File: src/rtl/clock_mode_ctrl_if.sv
// Front-panel button levels and setter acks in; enables, pulses and load strobes out.
// The controller connects through the slave modport and the panel/setter side through the master modport.
interface clock_mode_ctrl_if;
    logic       time_button;
    logic       alarm_button;
    logic       mode_button;
    logic       inc_button;
    logic       time_ack;
    logic       alarm_ack;
    logic       clock_run;
    logic       set_time_en;
    logic       set_alarm_en;
    logic       mode_pulse;
    logic       inc_pulse;
    logic       load_time;
    logic       load_alarm;
    logic [1:0] digit_sel;
    logic       timeout_flag;

    modport master (
        output time_button, alarm_button, mode_button, inc_button, time_ack, alarm_ack,
        input  clock_run, set_time_en, set_alarm_en, mode_pulse, inc_pulse,
               load_time, load_alarm, digit_sel, timeout_flag
    );

    modport slave (
        input  time_button, alarm_button, mode_button, inc_button, time_ack, alarm_ack,
        output clock_run, set_time_en, set_alarm_en, mode_pulse, inc_pulse,
               load_time, load_alarm, digit_sel, timeout_flag
    );
endinterface

File: src/rtl/clock_mode_ctrl.sv
// Clock mode controller: grants the front-panel buttons to RUN, set-time or set-alarm.
// Latency: 1 cycle, all outputs come straight from flops; no backpressure (one-cycle pulse interface).
module clock_mode_ctrl #(
    parameter int TIMEOUT_CYCLES = 1000,
    parameter int CNT_W          = 16
) (
    input  logic             clk,
    input  logic             rst,
    clock_mode_ctrl_if.slave bus
);
    localparam logic [2:0] S_RUN          = 3'd0;
    localparam logic [2:0] S_SET_TIME     = 3'd1;
    localparam logic [2:0] S_SET_ALARM    = 3'd2;
    localparam logic [2:0] S_COMMIT_TIME  = 3'd3;
    localparam logic [2:0] S_COMMIT_ALARM = 3'd4;
    localparam logic [CNT_W-1:0] CNT_LAST = CNT_W'(TIMEOUT_CYCLES - 1);

    logic [2:0]       state, state_nx;
    logic [CNT_W-1:0] cnt, cnt_nx;
    logic [1:0]       digit, digit_nx;
    logic             mode_p, mode_p_nx;
    logic             inc_p, inc_p_nx;
    logic             to_p, to_p_nx;
    logic [3:0]       btn, btn_q, rise;
    logic             own_rise, ack;
    logic [2:0]       commit_st;

    // Button order: time, alarm, mode, inc
    assign btn  = {bus.time_button, bus.alarm_button, bus.mode_button, bus.inc_button};
    assign rise = btn & ~btn_q;

    assign own_rise  = (state == S_SET_TIME) ? rise[3] : rise[2];
    assign ack       = (state == S_SET_TIME) ? bus.time_ack : bus.alarm_ack;
    assign commit_st = (state == S_SET_TIME) ? S_COMMIT_TIME : S_COMMIT_ALARM;

    always_comb begin
        state_nx  = state;
        cnt_nx    = cnt;
        digit_nx  = digit;
        mode_p_nx = 1'b0;
        inc_p_nx  = 1'b0;
        to_p_nx   = 1'b0;
        case (state)
            S_RUN: begin
                if (rise[3]) begin
                    state_nx = S_SET_TIME;
                    cnt_nx   = '0;
                    digit_nx = 2'd0;
                end else if (rise[2]) begin
                    state_nx = S_SET_ALARM;
                    cnt_nx   = '0;
                    digit_nx = 2'd0;
                end
            end
            S_SET_TIME, S_SET_ALARM: begin
                // Priority: cancel, mode (advance or commit), inc, inactivity timeout
                if (own_rise) begin
                    state_nx = S_RUN;
                    cnt_nx   = '0;
                end else if (rise[1]) begin
                    cnt_nx = '0;
                    if (ack) begin
                        state_nx = commit_st;
                    end else begin
                        mode_p_nx = 1'b1;
                        if (digit != 2'd3) digit_nx = digit + 2'd1;
                    end
                end else if (rise[0]) begin
                    cnt_nx   = '0;
                    inc_p_nx = 1'b1;
                end else if (cnt == CNT_LAST) begin
                    state_nx = S_RUN;
                    cnt_nx   = '0;
                    to_p_nx  = 1'b1;
                end else begin
                    cnt_nx = cnt + CNT_W'(1);
                end
            end
            default: state_nx = S_RUN;
        endcase
    end

    always_ff @(posedge clk or negedge rst) begin
        if (!rst) begin
            state  <= S_RUN;
            cnt    <= '0;
            digit  <= 2'd0;
            btn_q  <= 4'd0;
            mode_p <= 1'b0;
            inc_p  <= 1'b0;
            to_p   <= 1'b0;
        end else begin
            state  <= state_nx;
            cnt    <= cnt_nx;
            digit  <= digit_nx;
            btn_q  <= btn;
            mode_p <= mode_p_nx;
            inc_p  <= inc_p_nx;
            to_p   <= to_p_nx;
        end
    end

    // Load strobes are the one-cycle commit states, so the setter enable drops as the load rises
    assign bus.clock_run    = (state == S_RUN);
    assign bus.set_time_en  = (state == S_SET_TIME);
    assign bus.set_alarm_en = (state == S_SET_ALARM);
    assign bus.load_time    = (state == S_COMMIT_TIME);
    assign bus.load_alarm   = (state == S_COMMIT_ALARM);
    assign bus.mode_pulse   = mode_p;
    assign bus.inc_pulse    = inc_p;
    assign bus.timeout_flag = to_p;
    assign bus.digit_sel    = digit;
endmodule

File: src/flat_wrapper.sv
// flat-port wrapper written by rule: the top's interface ports become plain ports
module clock_mode_ctrl_flat 
#(
    parameter int TIMEOUT_CYCLES = 1000,
    parameter int CNT_W          = 16
)
  (clk, rst, bus_time_button, bus_alarm_button, bus_mode_button, bus_inc_button, bus_time_ack, bus_alarm_ack, bus_clock_run, bus_set_time_en, bus_set_alarm_en, bus_mode_pulse, bus_inc_pulse, bus_load_time, bus_load_alarm, bus_digit_sel, bus_timeout_flag);
  clock_mode_ctrl_if bus_i ();
  input  logic clk;
  input  logic rst;
  input wire logic [$bits(bus_i.time_button)-1:0] bus_time_button;
  input wire logic [$bits(bus_i.alarm_button)-1:0] bus_alarm_button;
  input wire logic [$bits(bus_i.mode_button)-1:0] bus_mode_button;
  input wire logic [$bits(bus_i.inc_button)-1:0] bus_inc_button;
  input wire logic [$bits(bus_i.time_ack)-1:0] bus_time_ack;
  input wire logic [$bits(bus_i.alarm_ack)-1:0] bus_alarm_ack;
  output wire logic [$bits(bus_i.clock_run)-1:0] bus_clock_run;
  output wire logic [$bits(bus_i.set_time_en)-1:0] bus_set_time_en;
  output wire logic [$bits(bus_i.set_alarm_en)-1:0] bus_set_alarm_en;
  output wire logic [$bits(bus_i.mode_pulse)-1:0] bus_mode_pulse;
  output wire logic [$bits(bus_i.inc_pulse)-1:0] bus_inc_pulse;
  output wire logic [$bits(bus_i.load_time)-1:0] bus_load_time;
  output wire logic [$bits(bus_i.load_alarm)-1:0] bus_load_alarm;
  output wire logic [$bits(bus_i.digit_sel)-1:0] bus_digit_sel;
  output wire logic [$bits(bus_i.timeout_flag)-1:0] bus_timeout_flag;
  assign bus_i.time_button = bus_time_button;
  assign bus_i.alarm_button = bus_alarm_button;
  assign bus_i.mode_button = bus_mode_button;
  assign bus_i.inc_button = bus_inc_button;
  assign bus_i.time_ack = bus_time_ack;
  assign bus_i.alarm_ack = bus_alarm_ack;
  assign bus_clock_run = bus_i.clock_run;
  assign bus_set_time_en = bus_i.set_time_en;
  assign bus_set_alarm_en = bus_i.set_alarm_en;
  assign bus_mode_pulse = bus_i.mode_pulse;
  assign bus_inc_pulse = bus_i.inc_pulse;
  assign bus_load_time = bus_i.load_time;
  assign bus_load_alarm = bus_i.load_alarm;
  assign bus_digit_sel = bus_i.digit_sel;
  assign bus_timeout_flag = bus_i.timeout_flag;
  clock_mode_ctrl #(.TIMEOUT_CYCLES(TIMEOUT_CYCLES), .CNT_W(CNT_W)) u_core (.clk(clk), .rst(rst), .bus(bus_i));
endmodule
File: config.mk
export PLATFORM = ihp-sg13g2
export DESIGN_NAME = clock_mode_ctrl_flat
export DESIGN_NICKNAME = d
export VERILOG_FILES = /design/src/rtl/clock_mode_ctrl_if.sv /design/src/rtl/clock_mode_ctrl.sv /design/src/flat_wrapper.sv
export SDC_FILE = /design/constraint.sdc
export NUM_CORES = 1
export LEC_CHECK = 0
export BUFFER_PORTS_ARGS = -buffer_cell sg13g2_buf_2
export CAP_MARGIN = 10
export CORE_MARGIN = 18
export CORE_UTILIZATION = 43
export CTS_CLUSTER_DIAMETER = 50
export DETAILED_ROUTE_END_ITERATION = 6
export PLACE_DENSITY = 0.7
export SLEW_MARGIN = 20
export SYNTH_ARGS = -nofsm -noshare
export SYNTH_HDL_FRONTEND = slang
export SYNTH_SLANG_ARGS = --single-unit
File: constraint.sdc
create_clock -name clk -period 1.64 [get_ports clk]
set_input_delay 0.164 -clock clk [delete_from_list [all_inputs] [get_ports clk]]
set_output_delay 0.164 -clock clk [all_outputs]
set_load 0.02 [all_outputs]
==> results.yml, run 1 <==
logic_synthesis:
  yosysSeqAreaShare: 0.4782
  syn_nets: 188
  synth_area_um2: 2869
  ys_types: 31
  synthCells: 180
  yosysWarnings: 1
  synth_seq_cells: 28
  syn_area_per_cell_um2: 15.94
worst_setup_path:
  worstSetupEndpointType: "flop"
  required_ns: 1.72
  regToRegStartpoint: "u_core.cnt[0]"
  worstPathArrival_ns: 1.49
  path_max_fanout: 6
  worstReg2RegEnd: "u_core.state[0]"
  rr_worst_depth: 5
  rrSetupSlack_ns: 0.22
  cp-start-kind: "flop"
  path_class: "reg2reg"
clock_tree:
  clock_path_buffers: 2
  h-tree-depth: 2
  post_cts_resized: 0
  postCtsHoldBufs: 0
  cts_buffers: 5
  cts.sinks: 28
  cts_setup_buffers: 0
  cts_tree: "done"
  worstSkewPairLatency_ns: 0.20
  clkTransAtPathRegs_ns: 0.05
  cts_root_buf: "buf_4"
routing:
  routed_via_density: 6.405
  ant_nets: 0
  drt_pass1_iterations: 4
  drt_iter0_markers: 48
  drc: 0
  post_drt_wl_per_cell_um: 22.60
  via_count: 1313
  detail_route.wirelength_um: 4632
min_path:
  min_to: "u_core.btn_q[3]"
  min_path_cells: 1
  hold_start: "bus_time_button"
  holdCritPathClass: "in2reg"
sta:
  period_needed_ns: 1.416
  rsz0062_at_grt: "no"
  setup_tns_ns: 0
  drv_fanout: 0
  max-slew-margin-rel: 0.8420
  post-route-period-util: 0.8631
  holdWs_ns: 0.05384
  setup_viol_count_final: 0
  worst_slew_pin_slew_ns: 0.3961
  fmax_ghz: 0.7065
  slew_violations: 0
  fin_skew_ns: 0.007047
  hold_viol: 0
global_route:
  grt_pass1_vias: 1381
  grt.overflow.total: 0
  track_usage: 0.04972
  antenna_found_initial: 0
  grt_pass1_wl_um: 7819
  grt_start_max_net_pins: 9
die:
  die_y_um: 117.7
  start_util: 0.4455
  dieArea_um2: 13850
  ios: 18
  core_area_um2: 6439
  num_rows: 21
  die_w_um: 117.7
  n_tap_cell: 0
cells_and_area:
  drive_gt1_frac: 0.1317
  area_growth_pct: 6.831
  mostFrequentLayoutCells: "dfrbpq_1 (28), o21ai_1 (19), nand2_1 (18)"
  layout_commonest_cell: "dfrbpq_1"
  n_antenna_cell: 0
  fin_area_um2: 3065
  finalNetCount: 215
run_status:
  outcome: "finished, final reports clean"
power_and_ir_drop:
  cellLeakagePower_nw: 221.4
  vdd_drop_max_mv: 3.270
  powerDensity_nw_per_um2: 627.0
  fin_total_pwr_mw: 1.921
place:
  gp_congestion: 0.4511
  dpl-instance-area_um2: 2992
  hpwl_um: 3607
  numPortBuffers: 17
job:
  cap_violations: 0
[metal layers]
layer | vias to the layer above | wire length [um] | track usage
Metal2 | 584 | 2428 | 0.1241
Metal5 | - | 0 | 0
Metal4 | 0 | 82 | 0.0006916
Metal3 | 22 | 2122 | 0.07974
Metal1 | 707 | - | -
[cells by family after synthesis]
kind of cell | share of synthesized area
flip-flops | 0.4782
XOR/XNOR | 0.02024
buffers and inverters | 0.06452
AND/OR/NAND/NOR | 0.2815
AO/OA/AOI/OAI | 0.1227
multiplexers | 0.03289
[synthesized netlist by cell type (all sizes together)]
| cell type | count | area, um^2 |
|---|---|---|
| mux2 | 5 | 94.35 |
| and3 | 2 | 25.40 |
| a221oi | 2 | 29.03 |
| inv | 15 | 81.65 |
| and2 | 6 | 54.43 |
| nand2b | 5 | 45.36 |
| nand3 | 8 | 72.58 |
| nor4 | 4 | 54.43 |
| or4 | 1 | 14.52 |
| dfrbpq | 28 | 1372 |
| or2 | 2 | 18.14 |
| and4 | 3 | 43.55 |
| nand4 | 9 | 97.98 |
| nor2 | 12 | 87.09 |
| nand3b | 2 | 25.40 |
| nand2 | 18 | 130.6 |
| a22oi | 3 | 32.55 |
| a21o | 5 | 63.50 |
| nor3 | 8 | 79.83 |
| xnor2 | 2 | 29.03 |
| xor2 | 2 | 29.03 |
| buf | 7 | 103.4 |
| o21ai | 19 | 172.4 |
| nor2b | 6 | 58.06 |
| a21oi | 6 | 54.43 |
[metrics by stage]
stage,util,setup slack [ns],instances
4_1_cts,0.4759,0.2547,205
5_1_grt,0.4759,0.1169,205
3_5_place_dp,0.4646,0.2542,200
6_report,0.4759,0.2245,205
2_1_floorplan,-,0.4214,180
3_3_place_gp,0.4646,0.2705,200
[report_power, final]
| group | internal, mW | switching (mW) |
|---|---|---|
| clock network | 0.113 | 0.134 |
| registers | 1.02 | 0.0392 |
| logic | 0.232 | 0.378 |
| total | 1.37 | 0.551 |
[worst max-delay path: stages, from the launching register on]
cell      delay (ns)
dfrbpq_1        0.23
nand3_1         0.20
nor4_2          0.15
nand4_1         0.19
a221oi_1        0.29
mux2_2          0.24
[layout make-up]
cell class / instances / area (um^2)
clock buffer: 5 / 72.58
fill: 387 / 3375
sequential: 28 / 1372
inverter: 15 / 81.65
timing repair buffer: 27 / 226.8
multi-input combinational: 130 / 1312
[state kept, by name, summed over array words and instances, names as in the netlist]
name	count
u_core.cnt	16
u_core.bus.mode_pulse	1
u_core.bus.digit_sel	2
u_core.bus.timeout_flag	1
u_core.bus.inc_pulse	1
u_core.btn_q	4
u_core.state	3
[worst max path at each step]
| stage | from | endpoint | slack, ns | cells past startpoint |
|---|---|---|---|---|
| 4_1_cts | u_core.cnt[0] | u_core.state[0] | 0.25 | 5 |
| 2_1_floorplan | u_core.cnt[12] | u_core.state[0] | 0.42 | 5 |
| 6_report | u_core.cnt[0] | u_core.state[0] | 0.22 | 5 |
| 5_1_grt | u_core.state[2] | u_core.cnt[3] | 0.12 | 6 |
| 3_3_place_gp | u_core.cnt[0] | u_core.state[0] | 0.27 | 5 |
| 3_5_place_dp | u_core.cnt[0] | u_core.state[0] | 0.25 | 5 |
Power figures use the tool's default switching activity.
==> inputs of run 2 (changes only) <==
==> constraint.sdc (replaced) <==
create_clock -name clk -period 1.7 [get_ports clk]
set_input_delay 0.17 -clock clk [delete_from_list [all_inputs] [get_ports clk]]
set_output_delay 0.17 -clock clk [all_outputs]
set_load 0.02 [all_outputs]
==> results.yml, run 2 (synthesized netlist as in run 1, its figures left out) <==
place:
  dpl-instance-area_um2: 2987
  placed_cells: 199
  gp_congestion: 0.4574
  numPortBuffers: 17
  hpwl_um: 3500
sta:
  setup_viol_count_final: 0
  drv_fanout: 0
  fmax_ghz: 0.7147
  hold_viol: 0
  rsz0062_at_grt: "no"
  fin_skew_ns: 0.006332
  setup_tns_ns: 0
  max-slew-margin-rel: 0.8483
  worst_slew_pin_slew_ns: 0.3803
  post-route-period-util: 0.8231
  period_needed_ns: 1.399
  slew_violations: 0
die:
  start_util: 0.4455
  num_rows: 21
  core_area_um2: 6439
  die_y_um: 117.7
  ios: 18
  dieArea_um2: 13850
  n_tap_cell: 0
  die_w_um: 117.7
power_and_ir_drop:
  clockPowerShare: 0.129
  cellLeakagePower_nw: 219.8
  switching_power_mw: 0.5224
  seq_power_share: 0.555
  pwr-share-comb: 0.316
  swShare: 0.2833
  cellInternalPower_mw: 1.321
  fin_total_pwr_mw: 1.844
  vdd_drop_max_mv: 3.065
  powerDensity_nw_per_um2: 602.8
worst_setup_path:
  worstSetupEndpointType: "flop"
  crit_slowest_cell: "a221oi_1"
  worstPathArrival_ns: 1.48
  cp_slowest_stage_delay_ns: 0.28
  path_class: "reg2reg"
  path_max_fanout: 6
  regToRegStartpoint: "u_core.cnt[0]"
  rr_worst_depth: 5
  required_ns: 1.78
  cp-start-kind: "flop"
  cp_cell_sequence: "nand3_1, nor4_2, nand4_1, a221oi_1, mux2_2"
  cp-startpoint: "u_core.cnt[0]"
cells_and_area:
  n_antenna_cell: 0
  largestRegisters: "u_core.cnt: 16 flops, u_core.btn_q: 4 flops, u_core.state: 3 flops"
  layout.cells.non_filler: 204
  largest_register_ffs: 16
  largest-register: "u_core.cnt"
  fin_area_um2: 3059
  area_growth_pct: 6.641
  mostFrequentLayoutCells: "dfrbpq_1 (28), o21ai_1 (19), nand2_1 (18), buf_2 (18), inv_1 (15)"
  layout_commonest_cell: "dfrbpq_1"
  finalNetCount: 214
  drive_gt1_frac: 0.1373
routing:
  drt_pass1_iterations: 4
  drt_iter0_markers: 53
  routed_via_density: 6.275
  drc: 0
  detail_route.wirelength_um: 4456
  wl_metal2_um: 2363
  ant_nets: 0
  via_count: 1280
  post_drt_wl_per_cell_um: 21.84
  top_layer: "Metal4"
  routed-wl-metal3_um: 2014
  wl_metal4_um: 78
clock_tree:
  cts_root_buf: "buf_4"
  cts_tree: "done"
  cts.sinks: 28
  post_cts_resized: 0
  cts_setup_buffers: 0
  worstSkewPairLatency_ns: 0.19
  cts_buffers: 5
  clock_path_buffers: 2
  h-tree-depth: 2
  clkTransAtPathRegs_ns: 0.05
  postCtsHoldBufs: 0
job:
  cap_violations: 0
min_path:
  min_path_cells: 1
  holdCritPathClass: "in2reg"
  hold_start: "bus_time_button"
global_route:
  antenna_found_initial: 0
  grt.overflow.total: 0
  grt_pass1_vias: 1313
  grt_start_max_net_pins: 9
  grt_pass1_wl_um: 7452
  track_usage: 0.04749
run_status:
  outcome: "finished, final reports clean"
## run 2: changes by cell type in the layout (fill, tap and decap cells not counted), sizes merged
| cell | before | now |
|---|---|---|
| buf | 32 | 31 |
## run 2: final timing paths
| kind | to | slack, ns |
|---|---|---|
| worst max register to register | u_core.state[0] | 0.30 |
| worst max-delay path | u_core.state[0] | 0.30 |
| min in group asynchronous | u_core.cnt[4] | 0.20 |
| max in group asynchronous | u_core.bus.digit_sel[0] | 1.04 |
| worst min register to register | u_core.cnt[5] | 0.30 |
| worst min-delay path | u_core.btn_q[3] | 0.06 |
## run 2: through the flow
stage / util / worst slack, ns / hold slack (ns)
2_1_floorplan: - / 0.4814 / 0.2022
3_3_place_gp: 0.4638 / 0.3376 / 0.2678
3_5_place_dp: 0.4638 / 0.3252 / 0.2704
4_1_cts: 0.4751 / 0.3170 / 0.05737
5_1_grt: 0.4751 / 0.1668 / 0.04762
6_report: 0.4751 / 0.3008 / 0.06495
## run 2: power groups by stage
stage          combinational [mW]  clock (mW)  sequential [mW]
4_1_cts                     0.580       0.246             1.02
5_1_grt                     0.651       0.269             1.03
3_5_place_dp                0.578           0             1.04
2_1_floorplan               0.482           0             1.04
3_3_place_gp                0.576           0             1.04
6_report                    0.582       0.237             1.02
## run 2: layer usage
| layer | global-route usage | up-vias |
|---|---|---|
| Metal1 | - | 701 |
| Metal2 | 0.1165 | 567 |
| Metal3 | 0.07716 | 12 |
| Metal4 | 0.001383 | 0 |
| Metal5 | 0 | - |
## run 2: layout make-up
| cell class | count | area (um^2) |
|---|---|---|
| clock buffers | 5 | 72.58 |
| fillers | 397 | 3380 |
| inverters | 15 | 81.65 |
| multi-input cells | 130 | 1312 |
| flip-flops and latches | 28 | 1372 |
| repair buffers | 26 | 221.4 |
## run 2: critical path, delay by kind of cell, from the launching register on
family	cells	cell delay [ns]
simple gates	3	0.54
compound gates	1	0.28
flops	1	0.23
mux	1	0.23
==> inputs of run 3 (changes only) <==
==> constraint.sdc (replaced) <==
create_clock -name clk -period 1.4 [get_ports clk]
set_input_delay 0.14 -clock clk [delete_from_list [all_inputs] [get_ports clk]]
set_output_delay 0.14 -clock clk [all_outputs]
set_load 0.02 [all_outputs]
==> results.yml, run 3 (synthesized netlist as in run 1, its figures left out) <==
run_status:
  outcome: "finished, final reports clean"
die:
  num_rows: 21
  start_util: 0.4455
  die_w_um: 117.7
  dieArea_um2: 13850
  core_area_um2: 6439
  ios: 18
  die_y_um: 117.7
  n_tap_cell: 0
sta:
  period_needed_ns: 1.284
  worst_slew_pin_slew_ns: 0.2550
  drv_fanout: 0
  setup_tns_ns: 0
  holdWs_ns: 0.03664
  post-route-period-util: 0.9171
  rsz0062_at_grt: "no"
  slew_violations: 0
  fmax_ghz: 0.7789
  setup_ws_ns: 0.1161
  hold_viol: 0
  max-slew-margin-rel: 0.8983
  setup_viol_count_final: 0
  fin_skew_ns: 0.005332
place:
  numPortBuffers: 17
  hpwl_um: 3729
  gp_congestion: 0.4501
  dp_slack_ns: 0.03736
  placed_cells: 210
worst_setup_path:
  worstPathArrival_ns: 1.35
  worstSetupEndpointType: "flop"
  path_class: "reg2reg"
  cp_cell_sequence: "xor2_1, and4_1, and3_1, buf_2, nand4_1, o21ai_1"
  path_max_fanout: 8
  cp-start-kind: "flop"
  required_ns: 1.47
  rrSetupSlack_ns: 0.12
  crit_slowest_cell: "and3_1"
  cp_slowest_stage_delay_ns: 0.23
routing:
  drt_pass1_iterations: 4
  post_drt_wl_per_cell_um: 22.08
  via_count: 1350
  routed_via_density: 6.193
  detail_route.wirelength_um: 4814
  drc: 0
  drt_iter0_markers: 63
  ant_nets: 0
cells_and_area:
  drive_gt1_frac: 0.1330
  finalNetCount: 228
  largestRegisters: "u_core.cnt: 16 flops, u_core.btn_q: 4 flops, u_core.state: 3 flops"
  largest_register_ffs: 16
  layout_commonest_cell: "dfrbpq_1"
  layout.cells.non_filler: 218
  mostFrequentLayoutCells: "dfrbpq_1 (28), buf_1 (21), o21ai_1 (19), buf_2 (19), nand2_1 (18)"
  largest-register: "u_core.cnt"
  fin_util: 0.4911
  n_antenna_cell: 0
  area_growth_pct: 10.25
clock_tree:
  post_cts_resized: 0
  cts_buffers: 5
  cts_tree: "done"
  worstSkewPairLatency_ns: 0.20
  clkTransAtPathRegs_ns: 0.05
  clock_path_buffers: 2
  cts.sinks: 28
  cts_root_buf: "buf_4"
  h-tree-depth: 2
power_and_ir_drop:
  cellLeakagePower_nw: 214.7
  powerDensity_nw_per_um2: 721.7
  vdd_drop_max_mv: 4.167
global_route:
  grt.overflow.total: 0
  antenna_found_initial: 0
  grt_pass1_vias: 1347
  track_usage: 0.05142
  grt_pass1_wl_um: 8150
  grt_start_max_net_pins: 9
min_path:
  holdCritPathClass: "in2reg"
job:
  cap_violations: 0
run 3: cell count changes in the layout (fill, tap and decap cells not counted), sizes merged:
cell	before	now
buf	31	45
run 3: per-layer routing:
metal	share of wire	vias up	GRT usage	wire (um)
Metal1	-	728	-	-
Metal2	0.54	607	0.1307	2589
Metal3	0.44	15	0.08129	2120
Metal4	0.022	0	0	104
Metal5	0	-	0	0
run 3: final timing paths:
path / startpoint / endpoint / depth (start not counted)
min reg2reg: u_core.bus.digit_sel[1] / u_core.bus.digit_sel[1] / 2
max in group asynchronous: rst / u_core.state[2] / 2
min: bus_time_button / u_core.btn_q[3] / 1
min in group asynchronous: rst / u_core.cnt[4] / 1
max reg2reg: u_core.state[0] / u_core.cnt[11] / 6
max: u_core.state[0] / u_core.cnt[11] / 6
run 3: timing repair:
action,CTS,global route
setup buffers,0,3
hold endpoints to repair,0,0
hold buffers,0,0
setup endpoints to repair,0,4
run 3: layout make-up:
cell class	count	area, um^2
fillers	393	3277
flip-flops and latches	28	1372
repair buffers	40	324.8
multi-input cells	130	1312
inverters	15	81.65
clock buffers	5	72.58
run 3: per-stage QoR:
step                total power [mW]  instance area, um^2
global placement               1.979                 3066
CTS                            2.277                 3139
detailed placement             1.988                 3066
global route                   2.405                 3163
floorplan                      1.845                 2869
finish                         2.282                 3163
run 3: worst max-delay path, delay by kind of cell (launching register included):
family | cells | cell delay (ns)
compound gates | 1 | 0.06
buf+inv | 1 | 0.16
simple gates | 3 | 0.57
xor+xnor | 1 | 0.16
flops | 1 | 0.21
run 3: power by group:
part / internal [mW] / switching (mW) / total [mW]
Combinational: 0.299 / 0.455 / 0.754
Sequential: 1.20 / 0.0397 / 1.24
Clock: 0.132 / 0.156 / 0.288
Total: 1.63 / 0.651 / 2.28
